--- src/rtl/wb_port_arbiter_pkg.sv ---
// Shared definitions for the register-file write-port arbiter: FSM encodings and the x0 address.
package wb_port_arbiter_pkg;

  typedef enum logic [1:0] {
    ST_EMPTY   = 2'd0,
    ST_PENDING = 2'd1,
    ST_FORCE   = 2'd2
  } wb_arb_state_e;

  localparam int unsigned X0_ADDR = 0;

endpackage

--- src/rtl/wb_port_arbiter.sv ---
// Arbitrates the register-file write port between pipeline writeback (priority) and a long-latency unit,
// buffering one blocked long-latency result and forcing a one-cycle pipeline stall after MAX_WAIT blocked cycles.
module wb_port_arbiter
  import wb_port_arbiter_pkg::*;
#(
  parameter int DATA_W   = 32,
  parameter int ADDR_W   = 5,
  parameter int MAX_WAIT = 4
) (
  input  logic              clk,
  input  logic              reset,
  input  logic              pipe_we,
  input  logic [ADDR_W-1:0] pipe_addr,
  input  logic [DATA_W-1:0] pipe_data,
  input  logic              lu_valid,
  input  logic [ADDR_W-1:0] lu_addr,
  input  logic [DATA_W-1:0] lu_data,
  output logic              lu_ready,
  output logic              pipe_stall,
  output logic              rf_we,
  output logic [ADDR_W-1:0] rf_addr,
  output logic [DATA_W-1:0] rf_data
);

  localparam int CNT_W = $clog2(MAX_WAIT) + 1;
  localparam logic [CNT_W-1:0]  CNT_LAST = CNT_W'(MAX_WAIT - 1);
  localparam logic [CNT_W-1:0]  CNT_MAX  = '1;
  localparam logic [ADDR_W-1:0] ADDR_X0  = ADDR_W'(X0_ADDR);

  wb_arb_state_e     state_q, state_d;
  logic [CNT_W-1:0]  cnt_q, cnt_d;
  logic              buf_vld_q, buf_vld_d;
  logic [ADDR_W-1:0] buf_addr_q;
  logic [DATA_W-1:0] buf_data_q;
  logic              capture;
  logic              pipe_nz, lu_nz, pipe_hit;

  assign pipe_nz  = (pipe_addr != ADDR_X0);
  assign lu_nz    = (lu_addr != ADDR_X0);
  assign pipe_hit = (pipe_addr == buf_addr_q);

  always_ff @(posedge clk or negedge reset) begin
    if (!reset) begin
      state_q   <= ST_EMPTY;
      cnt_q     <= '0;
      buf_vld_q <= 1'b0;
    end else begin
      state_q   <= state_d;
      cnt_q     <= cnt_d;
      buf_vld_q <= buf_vld_d;
    end
  end

  // Payload only matters while buf_vld_q is set, so it carries no reset.
  always_ff @(posedge clk) begin
    if (capture) begin
      buf_addr_q <= lu_addr;
      buf_data_q <= lu_data;
    end
  end

  always_comb begin
    state_d   = state_q;
    cnt_d     = cnt_q;
    buf_vld_d = buf_vld_q;
    capture   = 1'b0;
    unique case (state_q)
      ST_EMPTY: begin
        // A blocked result to x0 is accepted and simply dropped.
        if (pipe_we && lu_valid && lu_nz) begin
          capture   = 1'b1;
          buf_vld_d = 1'b1;
          cnt_d     = '0;
          state_d   = ST_PENDING;
        end
      end
      ST_PENDING: begin
        if (!pipe_we || pipe_hit) begin
          buf_vld_d = 1'b0;
          state_d   = ST_EMPTY;
        end else begin
          if (cnt_q != CNT_MAX) cnt_d = cnt_q + 1'b1;
          if (cnt_q == CNT_LAST) state_d = ST_FORCE;
        end
      end
      ST_FORCE: begin
        buf_vld_d = 1'b0;
        state_d   = ST_EMPTY;
      end
      default: begin
        buf_vld_d = 1'b0;
        state_d   = ST_EMPTY;
      end
    endcase
  end

  always_comb begin
    lu_ready   = 1'b0;
    pipe_stall = 1'b0;
    rf_we      = 1'b0;
    rf_addr    = '0;
    rf_data    = '0;
    if (reset) begin
      unique case (state_q)
        ST_EMPTY: begin
          lu_ready = 1'b1;
          if (pipe_we) begin
            rf_we   = pipe_nz;
            rf_addr = pipe_addr;
            rf_data = pipe_data;
          end else if (lu_valid) begin
            rf_we   = lu_nz;
            rf_addr = lu_addr;
            rf_data = lu_data;
          end
        end
        ST_PENDING: begin
          // Same-address pipeline write is younger and squashes the buffer.
          if (pipe_we) begin
            rf_we   = pipe_nz;
            rf_addr = pipe_addr;
            rf_data = pipe_data;
          end else begin
            rf_we   = buf_vld_q;
            rf_addr = buf_addr_q;
            rf_data = buf_data_q;
          end
        end
        ST_FORCE: begin
          pipe_stall = 1'b1;
          rf_we      = buf_vld_q;
          rf_addr    = buf_addr_q;
          rf_data    = buf_data_q;
        end
        default: ;
      endcase
    end
  end

endmodule
--- config.mk ---
export PLATFORM = ihp-sg13g2
export DESIGN_NAME = wb_port_arbiter
export DESIGN_NICKNAME = d
export VERILOG_FILES = /design/src/rtl/wb_port_arbiter_pkg.sv /design/src/rtl/wb_port_arbiter.sv
export SDC_FILE = /design/constraint.sdc
export NUM_CORES = 1
export LEC_CHECK = 0
export ABC_AREA = 1
export BUFFER_PORTS_ARGS = -buffer_cell sg13g2_buf_2
export CAP_MARGIN = 10
export CORE_MARGIN = 20
export CORE_UTILIZATION = 41
export DETAILED_ROUTE_END_ITERATION = 16
export GPL_TIMING_DRIVEN = 0
export HOLD_SLACK_MARGIN = 0.02
export PLACE_DENSITY = 0.78
export RECOVER_POWER = 25
export SLEW_MARGIN = 10
export SYNTH_ARGS = -nofsm -noshare
export SYNTH_HDL_FRONTEND = slang
export SYNTH_SLANG_ARGS = --single-unit
--- constraint.sdc ---
create_clock -name clk -period 1.1 [get_ports clk]
set_input_delay 0.165 -clock clk [delete_from_list [all_inputs] [get_ports clk]]
set_output_delay 0.165 -clock clk [all_outputs]
set_load 0.01 [all_outputs]
--- ihp-sg13g2_excerpts/config.mk ---
# From ihp-sg13g2/config.mk (excerpt)
# A value set with ?= is a default, which the design's own settings replace.
export DONT_USE_CELLS += \
sg13g2_lgcp_1 \
sg13g2_sighold \
sg13g2_slgcp_1 \
sg13g2_dfrbp_2
export IO_PLACER_V ?= Metal2
export IO_PLACER_H ?= Metal3
export CORE_MARGIN ?= 17.5
export PLACE_DENSITY ?= 0.65
export MIN_ROUTING_LAYER    ?= Metal2
export MAX_ROUTING_LAYER    ?= Metal5
--- ihp-sg13g2_excerpts/tech.lef ---
# From ihp-sg13g2/lef/sg13g2_tech.lef (excerpt)
LAYER Metal2
  TYPE ROUTING ;
  DIRECTION VERTICAL ;
  PITCH 0.48 ;
  WIDTH 0.20 ;
END Metal2
LAYER Metal3
  TYPE ROUTING ;
  DIRECTION HORIZONTAL ;
  PITCH 0.42 ;
  WIDTH 0.20 ;
END Metal3
LAYER Metal4
  TYPE ROUTING ;
  DIRECTION VERTICAL ;
  PITCH 0.48 ;
  WIDTH 0.20 ;
END Metal4
LAYER Metal5
  TYPE ROUTING ;
  DIRECTION HORIZONTAL ;
  PITCH 0.42 ;
  WIDTH 0.20 ;
END Metal5
# From ihp-sg13g2/lef/sg13g2_stdcell.lef (excerpt)
SITE CoreSite
  CLASS CORE ;
  SIZE 0.48 BY 3.78 ;
END CoreSite
--- ihp-sg13g2_excerpts/setRC.tcl ---
# From ihp-sg13g2/setRC.tcl (excerpt)
# kohm/um and pF/um, for estimates until the routed wires are extracted.
set_layer_rc -layer Metal2 -resistance 2.53519E-03 -capacitance 1.69121E-04
set_layer_rc -layer Metal3 -resistance 1.54329E-03 -capacitance 1.82832E-04
set_layer_rc -layer Metal4 -resistance 6.31424E-04 -capacitance 1.66454E-04
set_layer_rc -layer Metal5 -resistance 6.84051E-04 -capacitance 8.57431E-05
set_wire_rc -signal -resistance 2.07259E-03 -capacitance 1.73072E-04
set_wire_rc -clock -resistance 2.48603E-03 -capacitance 1.44812E-04
--- ihp-sg13g2_excerpts/cells.lib ---
/* An excerpt, not the whole library; the values are those that the flow read. It holds, for a
   selection of cell families, the type with the most total area after synthesis of the first run.
   Some cells of the worst setup path after layout of the first run are included. Some of that
   path's arcs have their delay table, with only the index points near the path's slews and loads.
   Everything else is left out. */
/* ihp-sg13g2/lib/sg13g2_stdcell_typ_1p20V_25C.lib */
library (sg13g2_stdcell_typ_1p20V_25C) {
  delay_model : table_lookup;
  capacitive_load_unit (1,pf);
  leakage_power_unit : "1pW";
  time_unit : "1ns";
  voltage_unit : "1V";
  nom_temperature : 25;
  nom_voltage : 1.2;
  operating_conditions (sg13g2_stdcell_typ_1p20V_25C) {
    process : 1;
    temperature : 25;
    voltage : 1.2;
  }
  lu_table_template (TIMING_DELAY_7x7ds1) {
    variable_1 : input_net_transition;
    variable_2 : total_output_net_capacitance;
  }
  cell (sg13g2_a21oi_2) {
    area : 14.5152;
    pin (Y) {
      direction : "output";
      function : "!((A1*A2)+B1)";
      max_capacitance : 0.6;
      timing () {
        related_pin : "A2";
        timing_sense : negative_unate;
        timing_type : combinational;
        cell_rise (TIMING_DELAY_7x7ds1) {
          index_1 ("0.0186, 0.0966");
          index_2 ("0.001, 0.0468");
          values ( \
            "0.0509954, 0.185723", \
            "0.0785486, 0.218856" \
          );
        }
      }
    }
    pin (A1) {
      direction : "input";
      capacitance : 0.00581304;
    }
    pin (A2) {
      direction : "input";
      capacitance : 0.00608028;
    }
    pin (B1) {
      direction : "input";
      capacitance : 0.00564011;
    }
  }
  cell (sg13g2_a22oi_1) {
    area : 10.8486;
    cell_leakage_power : 138.865;
    pin (Y) {
      direction : "output";
      function : "!((A1*A2)+(B1*B2))";
      max_capacitance : 0.3;
    }
    pin (A1) {
      direction : "input";
      capacitance : 0.00310361;
    }
    pin (A2) {
      direction : "input";
      capacitance : 0.00309569;
    }
    pin (B1) {
      direction : "input";
      capacitance : 0.00303787;
    }
    pin (B2) {
      direction : "input";
      capacitance : 0.00301539;
    }
  }
  cell (sg13g2_and2_2) {
    area : 10.8864;
    pin (X) {
      direction : "output";
      function : "(A*B)";
      max_capacitance : 0.6;
      timing () {
        related_pin : "A";
        timing_sense : positive_unate;
        timing_type : combinational;
        cell_rise (TIMING_DELAY_7x7ds1) {
          index_1 ("0.0186, 0.0966, 0.174");
          index_2 ("0.001, 0.0468");
          values ( \
            "0.0820807, 0.159907", \
            "0.118442, 0.19711", \
            "0.144467, 0.225039" \
          );
        }
      }
    }
    pin (A) {
      direction : "input";
      capacitance : 0.00253864;
    }
    pin (B) {
      direction : "input";
      capacitance : 0.00255322;
    }
  }
  cell (sg13g2_buf_16) {
    area : 45.36;
    pin (X) {
      direction : "output";
      function : "A";
      max_capacitance : 4.8;
      timing () {
        related_pin : "A";
        timing_sense : positive_unate;
        timing_type : combinational;
        cell_rise (TIMING_DELAY_7x7ds1) {
          index_1 ("0.0186, 0.0966");
          index_2 ("0.001, 0.3744");
          values ( \
            "0.0559696, 0.129942", \
            "0.09361, 0.168776" \
          );
        }
      }
    }
    pin (A) {
      direction : "input";
      capacitance : 0.0170499;
    }
  }
  cell (sg13g2_dfrbpq_1) {
    area : 48.9888;
    cell_leakage_power : 510.516;
    pin (Q) {
      direction : "output";
      function : "IQ";
      max_capacitance : 0.3;
    }
    pin (CLK) {
      direction : "input";
      capacitance : 0.00276968;
    }
    pin (D) {
      direction : "input";
      capacitance : 0.00141962;
    }
    pin (RESET_B) {
      direction : "input";
      capacitance : 0.00508666;
    }
    ff (IQ,IQN) {
      clear : "RESET_B'";
      clocked_on : "CLK";
      next_state : "D";
    }
  }
  cell (sg13g2_dfrbpq_2) {
    area : 50.8032;
    pin (Q) {
      direction : "output";
      function : "IQ";
      max_capacitance : 0.6;
      timing () {
        related_pin : "CLK";
        timing_sense : non_unate;
        timing_type : rising_edge;
        cell_fall (TIMING_DELAY_7x7ds1) {
          index_1 ("0.0186, 0.0966");
          index_2 ("0.001, 0.0468");
          values ( \
            "0.166796, 0.229169", \
            "0.204373, 0.266674" \
          );
        }
      }
    }
    pin (CLK) {
      direction : "input";
      capacitance : 0.00277906;
    }
    pin (D) {
      direction : "input";
      capacitance : 0.00142328;
    }
    pin (RESET_B) {
      direction : "input";
      capacitance : 0.00513072;
    }
    ff (IQ,IQN) {
      clear : "RESET_B'";
      clocked_on : "CLK";
      next_state : "D";
    }
  }
  cell (sg13g2_mux2_1) {
    area : 18.144;
    cell_leakage_power : 246.339;
    pin (X) {
      direction : "output";
      function : "(!S*A0)+(S*A1)";
      max_capacitance : 0.3;
    }
    pin (A0) {
      direction : "input";
      capacitance : 0.00278055;
    }
    pin (A1) {
      direction : "input";
      capacitance : 0.00288461;
    }
    pin (S) {
      direction : "input";
      capacitance : 0.00505031;
    }
  }
  cell (sg13g2_nand2b_2) {
    area : 14.5152;
    pin (Y) {
      direction : "output";
      function : "!(!A_N*B)";
      max_capacitance : 0.6;
      timing () {
        related_pin : "A_N";
        timing_sense : positive_unate;
        timing_type : combinational;
        cell_fall (TIMING_DELAY_7x7ds1) {
          index_1 ("0.0186, 0.0966");
          index_2 ("0.001, 0.0468, 0.078");
          values ( \
            "0.0842136, 0.188233, 0.254974", \
            "0.122387, 0.226631, 0.293458" \
          );
        }
      }
    }
    pin (A_N) {
      direction : "input";
      capacitance : 0.00219968;
    }
    pin (B) {
      direction : "input";
      capacitance : 0.00561566;
    }
  }
  cell (sg13g2_nor2b_2) {
    area : 12.7008;
    pin (Y) {
      direction : "output";
      function : "!(A+!B_N)";
      max_capacitance : 0.6;
      timing () {
        related_pin : "A";
        timing_sense : negative_unate;
        timing_type : combinational;
        cell_rise (TIMING_DELAY_7x7ds1) {
          index_1 ("0.0186, 0.0966, 0.174");
          index_2 ("0.001, 0.0468, 0.078");
          values ( \
            "0.0307219, 0.166918, 0.257092", \
            "0.0513053, 0.202243, 0.292557", \
            "0.0617032, 0.235822, 0.327424" \
          );
        }
      }
    }
    pin (A) {
      direction : "input";
      capacitance : 0.00567165;
    }
    pin (B_N) {
      direction : "input";
      capacitance : 0.00268047;
    }
  }
}
# Cells and area after synthesis of the first run, for the excerpt's cell types
[synth_cells_by_type]
columns = ["lib_cell", "n", "area_um2"]
rows = [
  ["dfrbpq_1", 43, 2106.5],
  ["mux2_1", 32, 580.6],
  ["a22oi_1", 36, 390.5],
  ["buf_16", 4, 181.4],
  ["nand2b_2", 1, 14.5],
  ["nor2b_2", 1, 12.7],
  ["types not in the excerpt (22)", 156, 1424.3],
  ["all cells", 273, 4710.6],
]

# Worst setup path after layout of the first run, arc by arc
# Loads are pin plus wire capacitance. Wire resistance can move a delay away from a plain table lookup.
[layout_path_start]
path_kind = "reg-to-output"
launch_clk_at_ns = 0.2247
[layout_arcs]
columns = ["lib_cell", "arc", "edge_in_out", "input_wire_delay_ns", "in_slew_ns", "fanout", "output_load_pF", "cell_delay_ns"]
rows = [
  ["dfrbpq_2", "CLK->Q", "rise->fall", 0.0000, 0.0406, 3, 0.0148, 0.1960],
  ["nand2b_2", "A_N->Y", "fall->fall", 0.0002, 0.0356, 2, 0.0105, 0.1140],
  ["nor2b_2", "A->Y", "fall->rise", 0.0001, 0.0453, 2, 0.0095, 0.0641],
  ["and2_2", "A->X", "rise->rise", 0.0001, 0.0593, 2, 0.0218, 0.1362],
  ["buf_8", "A->X", "rise->rise", 0.0007, 0.0608, 2, 0.0248, 0.0856],
  ["buf_16", "A->X", "rise->rise", 0.0004, 0.0272, 4, 0.0384, 0.0673],
  ["buf_16", "A->X", "rise->rise", 0.0008, 0.0235, 3, 0.0449, 0.0668],
  ["buf_16", "A->X", "rise->rise", 0.0007, 0.0248, 8, 0.0520, 0.0689],
  ["a22oi_1", "B2->Y", "rise->fall", 0.0006, 0.0264, 1, 0.0068, 0.0618],
  ["a21oi_2", "A2->Y", "fall->rise", 0.0001, 0.0653, 1, 0.0039, 0.0761],
  ["buf_2", "A->X", "rise->rise", 0.0000, 0.0699, 1, 0.0151, 0.1023],
]
[layout_path_end]
arrival_time_ns = 1.2680
required_time_ns = 0.9350
path_slack_ns = -0.3330

==> results of run 1 <==
## layer usage
metal | global-route usage [%] | part of all wire (%)
Metal2 | 22.3 | 55
Metal3 | 13.0 | 43
Metal4 | 0 | 1.9
Metal5 | 0 | 0
## area by class of cell
| class | instances | area [um^2] |
|---|---|---|
| buffer | 19 | 414 |
| clock buffer | 9 | 131 |
| clock inverter | 5 | 27.2 |
| fill | 545 | 3470 |
| inverter | 10 | 63.5 |
| multi-input combinational | 198 | 2360 |
| sequential | 43 | 2110 |
| tie | 37 | 269 |
| timing repair buffer | 166 | 2080 |
## what timing repair did
action,4_1_cts,5_1_grt
setup buffers,22,9
pin swaps,24,15
setup endpoints to repair,70,74
resized for setup,108,35
hold buffers,0,0
## metrics by stage
| step | instances | hold slack (ps) | total power [mW] |
|---|---|---|---|
| after floorplan | 309 | 262 | 4.54 |
| after global placement | 426 | 281 | 5.06 |
| after detailed placement | 446 | 295 | 5.20 |
| after CTS | 481 | 120 | 6.48 |
| after global routing | 487 | 106 | 6.96 |
| final | 487 | 131 | 6.66 |
## power by group through the flow
stage	clock network [mW]	registers [mW]	logic (mW)
after global routing	0.759	3.46	2.74
after global placement	0	3.37	1.69
after CTS	0.691	3.40	2.39
after detailed placement	0	3.41	1.79
after floorplan	0	3.32	1.22
final	0.683	3.42	2.57
## cell usage in the layout, fill, tap and decap left out, types with 2 or more instances in the layout
cell             instances
sg13g2_dfrbpq_2          2
sg13g2_a21oi_1          15
sg13g2_nor3_1            2
sg13g2_nand3_1           8
sg13g2_tiehi            37
sg13g2_nand2_1          24
sg13g2_buf_8            13
sg13g2_a221oi_1          2
sg13g2_nor2_1            8
sg13g2_mux2_2            3
sg13g2_nor2b_2           2
sg13g2_o21ai_1           4
sg13g2_nand2_2          26
sg13g2_buf_16           18
sg13g2_buf_1            26
sg13g2_inv_2             2
sg13g2_xor2_1            3
sg13g2_dfrbpq_1         41
sg13g2_inv_1            12
sg13g2_a22oi_1          36
sg13g2_xnor2_1           3
sg13g2_buf_4            12
sg13g2_nor2b_1           2
sg13g2_buf_2           125
sg13g2_mux2_1           32
sg13g2_a21oi_2          23
## state kept, by name (all words and copies together) (netlist names)
register	flops
buf_data_q	32
buf_addr_q	5
cnt_q	3
state_q	2
buf_vld_q	1
## how the worst max path moves through the flow
stage | to | cells after the start
floorplan | rf_addr[2] | 7
global placement | rf_data[10] | 8
detailed placement | rf_data[30] | 10
CTS | rf_data[30] | 10
global route | rf_data[14] | 10
finish | rf_data[27] | 10
## logic make-up (layout without fill, tap and decap cells)
| family | Yosys count | count (layout) | synth area share, % |
|---|---|---|---|
| and+or+nand+nor | 77 | 77 | 12.8 |
| muxes | 35 | 35 | 13.6 |
| xor gates and xnor gates | 6 | 6 | 1.85 |
| buffers and inverters | 31 | 209 | 9.90 |
| DFF | 43 | 43 | 44.7 |
| AOI/OAI and AO/OA | 80 | 80 | 17.0 |
| other | 1 | 37 | 0.154 |
==> results_dict.tcl, run 1 <==
set metrics [dict create \
    crit_path_max_incr_delay_ps 200 \
    drv_fanout 0 \
    crit_arrival_ps 1270 \
    initial_utilization_pct 43.1 \
    rr_startpoint "state_q[0]$_DFFE_PN0P_" \
    via_count_of_the_first_global_routing_pass 2760 \
    pwr-share-seq_pct 51.3 \
    wl_per_cell_um 28.4 \
    cts.clk_slew.worst_paths_ps 50 \
    worstReg2RegEnd "buf_data_q[9]$_DFFE_PP_" \
    worst_setup_path_start_kind "flip-flop" \
    critPathLaunch "state_q[0]$_DFFE_PN0P_" \
    timing.fmax_mhz 698 \
    post-synth-top-count-cell "sg13g2_nand2_1" \
    floorplan.die.width_um 147 \
    netSwitchingFraction_pct 25.2 \
    clockPowerShare_pct 10.2 \
    core-area_mm2 0.0109 \
    first_drt_iteration_drcs 168 \
    post_synth_num_cell_types 28 \
    cts-root-to-sink-buffers 2 \
    timing.final.ws_setup_ps -333 \
    max_cap_viol_count 0 \
    tapcell.inserted 0 \
    synthesis.area_mm2 0.00471 \
    synthTopCellsByArea "sg13g2_dfrbpq_1, sg13g2_mux2_1, sg13g2_a22oi_1" \
    report.final.setup_viol 44 \
    global_route.usage.total_pct 8.52 \
    finalCriticalPeriod_ps 1430 \
    failed_checks "setup timing" \
    share_comb_of_total_power_pct 38.5 \
    timing.final.crit_share_pct 130 \
    cpMostUsedCell "sg13g2_buf_16" \
    numCtsBuffers 9 \
    slew_violations 0 \
    post_route_cells_drive_above_1_share_pct 47.2 \
    crit_type "flip-flop to output port" \
    cts_tree "done" \
    irDropWorstVdd_uv 19700 \
    tritoncts_num_sinks 43 \
    max-slew-margin-rel_pct 89.6 \
    cts.htree.levels 3 \
    drc 0 \
    synthesis.instances 273 \
    min-delay-path-class "primary input to flip-flop" \
    dieHeight_um 147 \
    worst_slack_at_placement_ps -594 \
    finish.net_count 562 \
    detailed_place.area_mm2 0.00618 \
    dr_wl_metal3_um 6010 \
    cts_root_buffer "sg13g2_buf_4" \
    num_vias 2675 \
    power-per-cell-area_mw_per_mm2 895 \
    hold_end "buf_data_q[3]$_DFFE_PP_" \
    critical_path.cell_chain "nand2b_2 > nor2b_2 > and2_2 > buf_8 > buf_16 > buf_16 > buf_16 > a22oi_1 > a21oi_2 > buf_2" \
    grt_pass1_wl_um 20100 \
    synth.avg_cell_area_um2 17.3 \
    globalRoute.totalOverflow 0 \
    antenna-diode-count 0 \
    clk_latency_ps 230 \
    floorplan.die_area_mm2 0.0217 \
    yosys_warning_total 1 \
    total_switching_power_mw 1.68 \
    wirelength_um 13800 \
    worstHoldPathCells 2 \
    metal4_wirelength_um 269 \
    r2r_setup_slack_ps -10 \
    run_status "finished with violations" \
    post_synthesis_sequential_area_ratio_pct 44.7 \
    hold_violations 0 \
    io_buffer_count 117 \
    critical_path_buf_inv_count 5 \
    p_int_mw 4.98 \
    antenna_found_initial 0 \
    hold_sp "lu_data[3]" \
    synth_top_area_share_pct 44.7 \
    via_per_inst 5.49 \
    ys_dominant_reg_cell "sg13g2_dfrbpq_1" \
    synth_top_area_cell "sg13g2_dfrbpq_1" \
    critPathTopFamily "buffers and inverters" \
    largest_net_degree_at_the_start_of_global_routing 9 \
    timing_worst_slew_pin_value_ps 261 \
    crit_path_top_delay_cell "sg13g2_dfrbpq_2" \
    route.antenna.remaining_nets 0 \
    worstRegToRegCells 8 \
    synth-seq-cells 43 \
    yosys-top-cells-count "sg13g2_nand2_1, sg13g2_dfrbpq_1, sg13g2_a21oi_1" \
    place.gp.congestion 0.585 \
    cellLeakagePower_nw 285 \
    area_overhead_vs_synth_pct 58.1 \
    finClkSkew_ps 7.96 \
    crit_fanout 8 \
    utilization_pct 68.2 \
    fin_area_mm2 0.00745 \
    num_io_pins 118 \
    rows 27 \
    half_perimeter_wire_length_after_detailed_placement_um 10800 \
    detail_route.first_pass.iterations 4 \
    metal2Wirelength_um 7540 \
    unrepaired_setup_endpoints_after_global_routing "yes" \
    setup.worst_path.end_class "output port" \
    worstPathRequired_ps 940 \
    totalNegativeSetupSlack_ps -11650 \
]
(Power assumes the default switching activity.)
==> run 2, diff against run 1 <==
- CORE_UTILIZATION: 41 -> 54
- PLACE_DENSITY: 0.78 -> 0.95
- clock period: 1.1 -> 1.8 ns (I/O delays scaled with it)
==> results_dict.tcl, run 2 (same netlist as run 1, synthesis figures left out) <==
set metrics [dict create \
    critical_path.endpoint "rf_data[7]" \
    worstPathRequired_ps 1530 \
    tritoncts_num_sinks 43 \
    report.final.setup_viol 0 \
    wirelength_um 12900 \
    fillCellCount 370 \
    dieHeight_um 133 \
    run_status "finished clean" \
    power.total_mw 3.61 \
    unrepaired_setup_endpoints_after_global_routing "no" \
    fin_area_mm2 0.00636 \
    rr_startpoint "state_q[0]$_DFFE_PN0P_" \
    cts.clk_slew.worst_paths_ps 50 \
    timing.fmax_mhz 598 \
    worstRegToRegCells 7 \
    crit_fanout 8 \
    critPathLaunch "state_q[1]$_DFFE_PN0P_" \
    finish.net_count 536 \
    largest_net_degree_at_the_start_of_global_routing 9 \
    min-delay-path-class "primary input to flip-flop" \
    area_overhead_vs_synth_pct 35.0 \
    crit_type "flip-flop to output port" \
    finalCriticalPeriod_ps 1670 \
    crit_arrival_ps 1400 \
    placedCellCount 446 \
    r2r_setup_slack_ps 240 \
    max-slew-margin-rel_pct 84.9 \
    mostFrequentLayoutCell "sg13g2_buf_2" \
    num_vias 2710 \
    detail_route.first_pass.iterations 5 \
    irDropWorstVdd_uv 15500 \
    finalHoldWorstSlack_ps 229 \
    initial_utilization_pct 55.8 \
    cellLeakagePower_nw 180 \
    most_used_cells_in_the_layout_excluding_fill_and_tap_cells "sg13g2_buf_2, sg13g2_nand2_1, sg13g2_dfrbpq_1" \
    cts-root-to-sink-buffers 2 \
    utilization_pct 75.3 \
    antenna-diode-count 0 \
    clk_latency_ps 240 \
    slew_violations 0 \
    half_perimeter_wire_length_after_detailed_placement_um 10900 \
    numCtsBuffers 9 \
    worstHoldPathCells 2 \
    rows 24 \
    cts_tree "done" \
    num_io_pins 118 \
    wl_per_cell_um 28.0 \
    antenna_found_initial 0 \
    cts.htree.levels 3 \
    final_cell_count_no_fill 461 \
    finClkSkew_ps 7.26 \
    cts_root_buffer "sg13g2_buf_4" \
    global_route.usage.total_pct 9.91 \
    drc 0 \
    largest_register_ff_count 32 \
    place.gp.congestion 0.574 \
    core-area_mm2 0.00845 \
    power-per-cell-area_mw_per_mm2 567 \
    post_route_cells_drive_above_1_share_pct 33.4 \
    via_per_inst 5.88 \
    totalNegativeSetupSlack_ps 0 \
    timing.final.crit_share_pct 92.9 \
    worstReg2RegEnd "buf_data_q[25]$_DFFE_PP_" \
    top_register "buf_data_q" \
    worst_setup_path_start_kind "flip-flop" \
    max_cap_viol_count 0 \
    first_drt_iteration_drcs 212 \
    biggestRegsByFlops "buf_data_q x32, buf_addr_q x5, cnt_q x3" \
    setup.worst_path.end_class "output port" \
    floorplan.die_area_mm2 0.0178 \
    timing.final.ws_setup_ps 127 \
    tapcell.inserted 0 \
    floorplan.die.width_um 133 \
    grt_pass1_wl_um 19000 \
    route.antenna.remaining_nets 0 \
    io_buffer_count 117 \
    via_count_of_the_first_global_routing_pass 2696 \
    timing_worst_slew_pin_value_ps 379 \
    globalRoute.totalOverflow 0 \
    hold_violations 0 \
    worst_slack_at_placement_ps -7.33 \
    detailed_place.area_mm2 0.00618 \
    drv_fanout 0 \
]
[run 2: cell types whose count changed in the layout (fill, tap and decap cells not counted), sizes merged]
cell | previous run | this run
buf | 194 | 167
dlygate4sd2 | 0 | 1
[run 2: critical path, cell delays in order, from the launching register on]
cell	delay, ps
sg13g2_dfrbpq_2	200
sg13g2_inv_4	40
sg13g2_nand2_1	60
sg13g2_inv_2	50
sg13g2_nand2_1	50
sg13g2_o21ai_1	60
sg13g2_buf_4	130
sg13g2_buf_4	120
sg13g2_buf_8	90
sg13g2_buf_4	110
sg13g2_nand2_1	70
sg13g2_a21oi_1	90
sg13g2_buf_2	110
[run 2: worst min path at each step]
stage / slack (ps) / from / to
final: 230 / lu_data[2] / buf_data_q[2]$_DFFE_PP_
after global routing: 210 / lu_data[3] / buf_data_q[3]$_DFFE_PP_
after CTS: 230 / lu_data[17] / buf_data_q[17]$_DFFE_PP_
after detailed placement: 300 / buf_vld_q$_DFFE_PN0P_ / buf_vld_q$_DFFE_PN0P_
after global placement: 280 / buf_vld_q$_DFFE_PN0P_ / buf_vld_q$_DFFE_PN0P_
after floorplan: 270 / buf_vld_q$_DFFE_PN0P_ / buf_vld_q$_DFFE_PN0P_
[run 2: area by class of cell]
type / instances / area, um^2 / area share (%)
multi-input cells: 198 / 2140 / 33.6
flip-flops and latches: 43 / 2110 / 33.2
repair buffers: 138 / 1270 / 19.9
plain buffers: 21 / 357 / 5.62
tie cells: 37 / 269 / 4.22
clock buffers: 9 / 131 / 2.05
inverters: 10 / 61.7 / 0.970
clock inverters: 5 / 27.2 / 0.428
[run 2: repair_timing]
| action | CTS | global route |
|---|---|---|
| endpoints found under the setup margin | 26 | 31 |
| hold buffers | 0 | 0 |
| gates resized for setup | 8 | 11 |
| setup buffers | 0 | 1 |
[run 2: power by group]
part / switching (mW) / internal [mW] / total, mW
combinational: 0.495 / 0.619 / 1.11
sequential: 0.179 / 1.90 / 2.08
clock: 0.227 / 0.192 / 0.420
total: 0.902 / 2.71 / 3.61
[run 2: routing by layer]
| metal | global-route usage [%] | routed length, um |
|---|---|---|
| Metal3 | 13.7 | 5150 |
| Metal4 | 0.620 | 674 |
| Metal2 | 27.1 | 7000 |
| Metal5 | 0.102 | 65 |
==> run 3, diff against run 2 <==
- CORE_UTILIZATION: 54 -> 48
- PLACE_DENSITY: 0.95 -> 0.88
- SETUP_SLACK_MARGIN: not set -> 0.2
==> results_dict.tcl, run 3 (same netlist as run 1, synthesis figures left out) <==
set metrics [dict create \
    run_status "finished clean" \
    cts_tree "done" \
    antenna-diode-count 0 \
    fin_area_mm2 0.00683 \
    half_perimeter_wire_length_after_detailed_placement_um 10500 \
    tapcell.inserted 0 \
    antenna_found_initial 0 \
    irDropWorstVdd_uv 9150 \
    cts.clk_slew.worst_paths_ps 50 \
    wl_per_cell_um 28.7 \
    via_count_of_the_first_global_routing_pass 2753 \
    cts_root_buffer "sg13g2_buf_4" \
    ctsHoldBuffers 0 \
    global_route.usage.total_pct 8.94 \
    top_register "buf_data_q" \
    min-delay-path-class "primary input to flip-flop" \
    detail_route.first_pass.iterations 4 \
    cts.htree.levels 3 \
    timing.final.crit_share_pct 88.6 \
    cellLeakagePower_nw 215 \
    floorplan.die_area_mm2 0.0193 \
    via_per_inst 5.73 \
    timing.fmax_mhz 627 \
    largest_net_degree_at_the_start_of_global_routing 9 \
    io_buffer_count 117 \
    num_io_pins 118 \
    max_cap_viol_count 0 \
    wirelength_um 13500 \
    core-area_mm2 0.00934 \
    most_used_cells_in_the_layout_excluding_fill_and_tap_cells "sg13g2_buf_2, sg13g2_dfrbpq_1, sg13g2_tiehi" \
    post_route_cells_drive_above_1_share_pct 40.8 \
    crit_fanout 8 \
    num_vias 2699 \
    critical_path.cell_chain "buf_2 > nor3_1 > nand3_1 > nand3_1 > buf_1 > buf_16 > buf_1 > mux2_1" \
    worstPathRequired_ps 1910 \
    detailed_place.area_mm2 0.00618 \
    tritoncts_num_sinks 43 \
    floorplan.die.width_um 139 \
    finClkSkew_ps 7.25 \
    utilization_pct 73.1 \
    biggestRegsByFlops "buf_data_q x32, buf_addr_q x5, cnt_q x3" \
    max-slew-margin-rel_pct 81.9 \
    drv_fanout 0 \
    numCtsBuffers 9 \
    place.gp.congestion 0.566 \
    crit_arrival_ps 1710 \
    report.final.setup_viol 0 \
    mostFrequentLayoutCell "sg13g2_buf_2" \
    route.antenna.remaining_nets 0 \
    clk_latency_ps 240 \
    critical_path_buf_inv_count 4 \
    dieHeight_um 139 \
    timing.final.ws_setup_ps 205 \
    fillCellCount 423 \
    critPathTopFamily "buffers and inverters" \
    drc 0 \
    worst_slack_at_placement_ps 0.549 \
    area_overhead_vs_synth_pct 44.9 \
    timing_worst_slew_pin_value_ps 455 \
    setup.worst_path.end_class "flip-flop" \
    crit_type "primary input to flip-flop" \
    slew_violations 0 \
    cts-root-to-sink-buffers 2 \
    crit_path_max_incr_delay_ps 370 \
    crit_path_top_delay_cell "sg13g2_buf_1" \
    grt_pass1_wl_um 18900 \
    finish.net_count 546 \
    totalNegativeSetupSlack_ps 0 \
    initial_utilization_pct 50.4 \
    unrepaired_setup_endpoints_after_global_routing "yes" \
    first_drt_iteration_drcs 214 \
    rows 25 \
    power-per-cell-area_mw_per_mm2 559 \
    largest_register_ff_count 32 \
    hold_violations 0 \
    finalCriticalPeriod_ps 1590 \
    worst_setup_path_start_kind "primary input" \
    globalRoute.totalOverflow 0 \
]
[run 3: cell count changes in the layout (fill, tap and decap cells not counted), sizes merged]
cell | before | now
dlygate4sd2 | 1 | 0
buf | 167 | 178
[run 3: power breakdown]
group          switching, mW  internal (mW)  total [mW]
logic                  0.549          0.760        1.31
registers              0.195           1.90        2.09
clock network          0.223          0.192       0.416
[run 3: worst paths after layout]
kind                                        start                 endpoint  slack [ps]  cells after the start
max in group asynchronous                   reset   state_q[1]$_DFFE_PN0P_        1420                      1
min                                    lu_addr[3]  buf_addr_q[3]$_DFFE_PP_         230                      3
min in group asynchronous                   reset   state_q[0]$_DFFE_PN0P_         360                      1
max                                    lu_addr[1]  buf_data_q[1]$_DFFE_PP_         210                      8
max reg2reg                state_q[0]$_DFFE_PN0P_  buf_data_q[1]$_DFFE_PP_         220                      8
min reg2reg                 buf_vld_q$_DFFE_PN0P_    buf_vld_q$_DFFE_PN0P_         310                      2
[run 3: routing by layer]
layer	wire length, um	global-route usage (%)
Metal2	7150	22.8
Metal3	5470	13.2
Metal4	881	1.11
Metal5	0	0
[run 3: final cells by class]
class,instances,area (um^2),area share [%]
multi-input combinational,198,2270,33.3
timing repair buffer,148,1540,22.5
sequential,43,2110,30.9
clock inverter,5,27.2,0.399
inverter,10,61.7,0.904
clock buffer,9,131,1.91
buffer,21,421,6.17
tie,37,269,3.93
[run 3: timing repair]
action,CTS,global route
pin swaps,2,10
resized for setup,28,43
endpoints found under the hold margin,0,0
setup endpoints to repair,38,32
setup buffers,2,9
[run 3: metrics by stage]
stage / total power, mW / hold slack [ps] / instances
3_3_place_gp: 3.08 / 281 / 426
5_1_grt: 3.98 / 211 / 471
2_1_floorplan: 2.78 / 266 / 309
4_1_cts: 3.66 / 223 / 462
6_report: 3.82 / 230 / 471
3_5_place_dp: 3.17 / 309 / 446
[run 3: worst register-to-register path, stage delays in order, from the launching register on]
cell	delay (ps)
sg13g2_dfrbpq_2	210
sg13g2_nand2b_2	100
sg13g2_nor2b_2	30
sg13g2_buf_1	60
sg13g2_nand3_1	40
sg13g2_buf_1	370
sg13g2_buf_16	180
sg13g2_buf_1	230
sg13g2_mux2_1	220
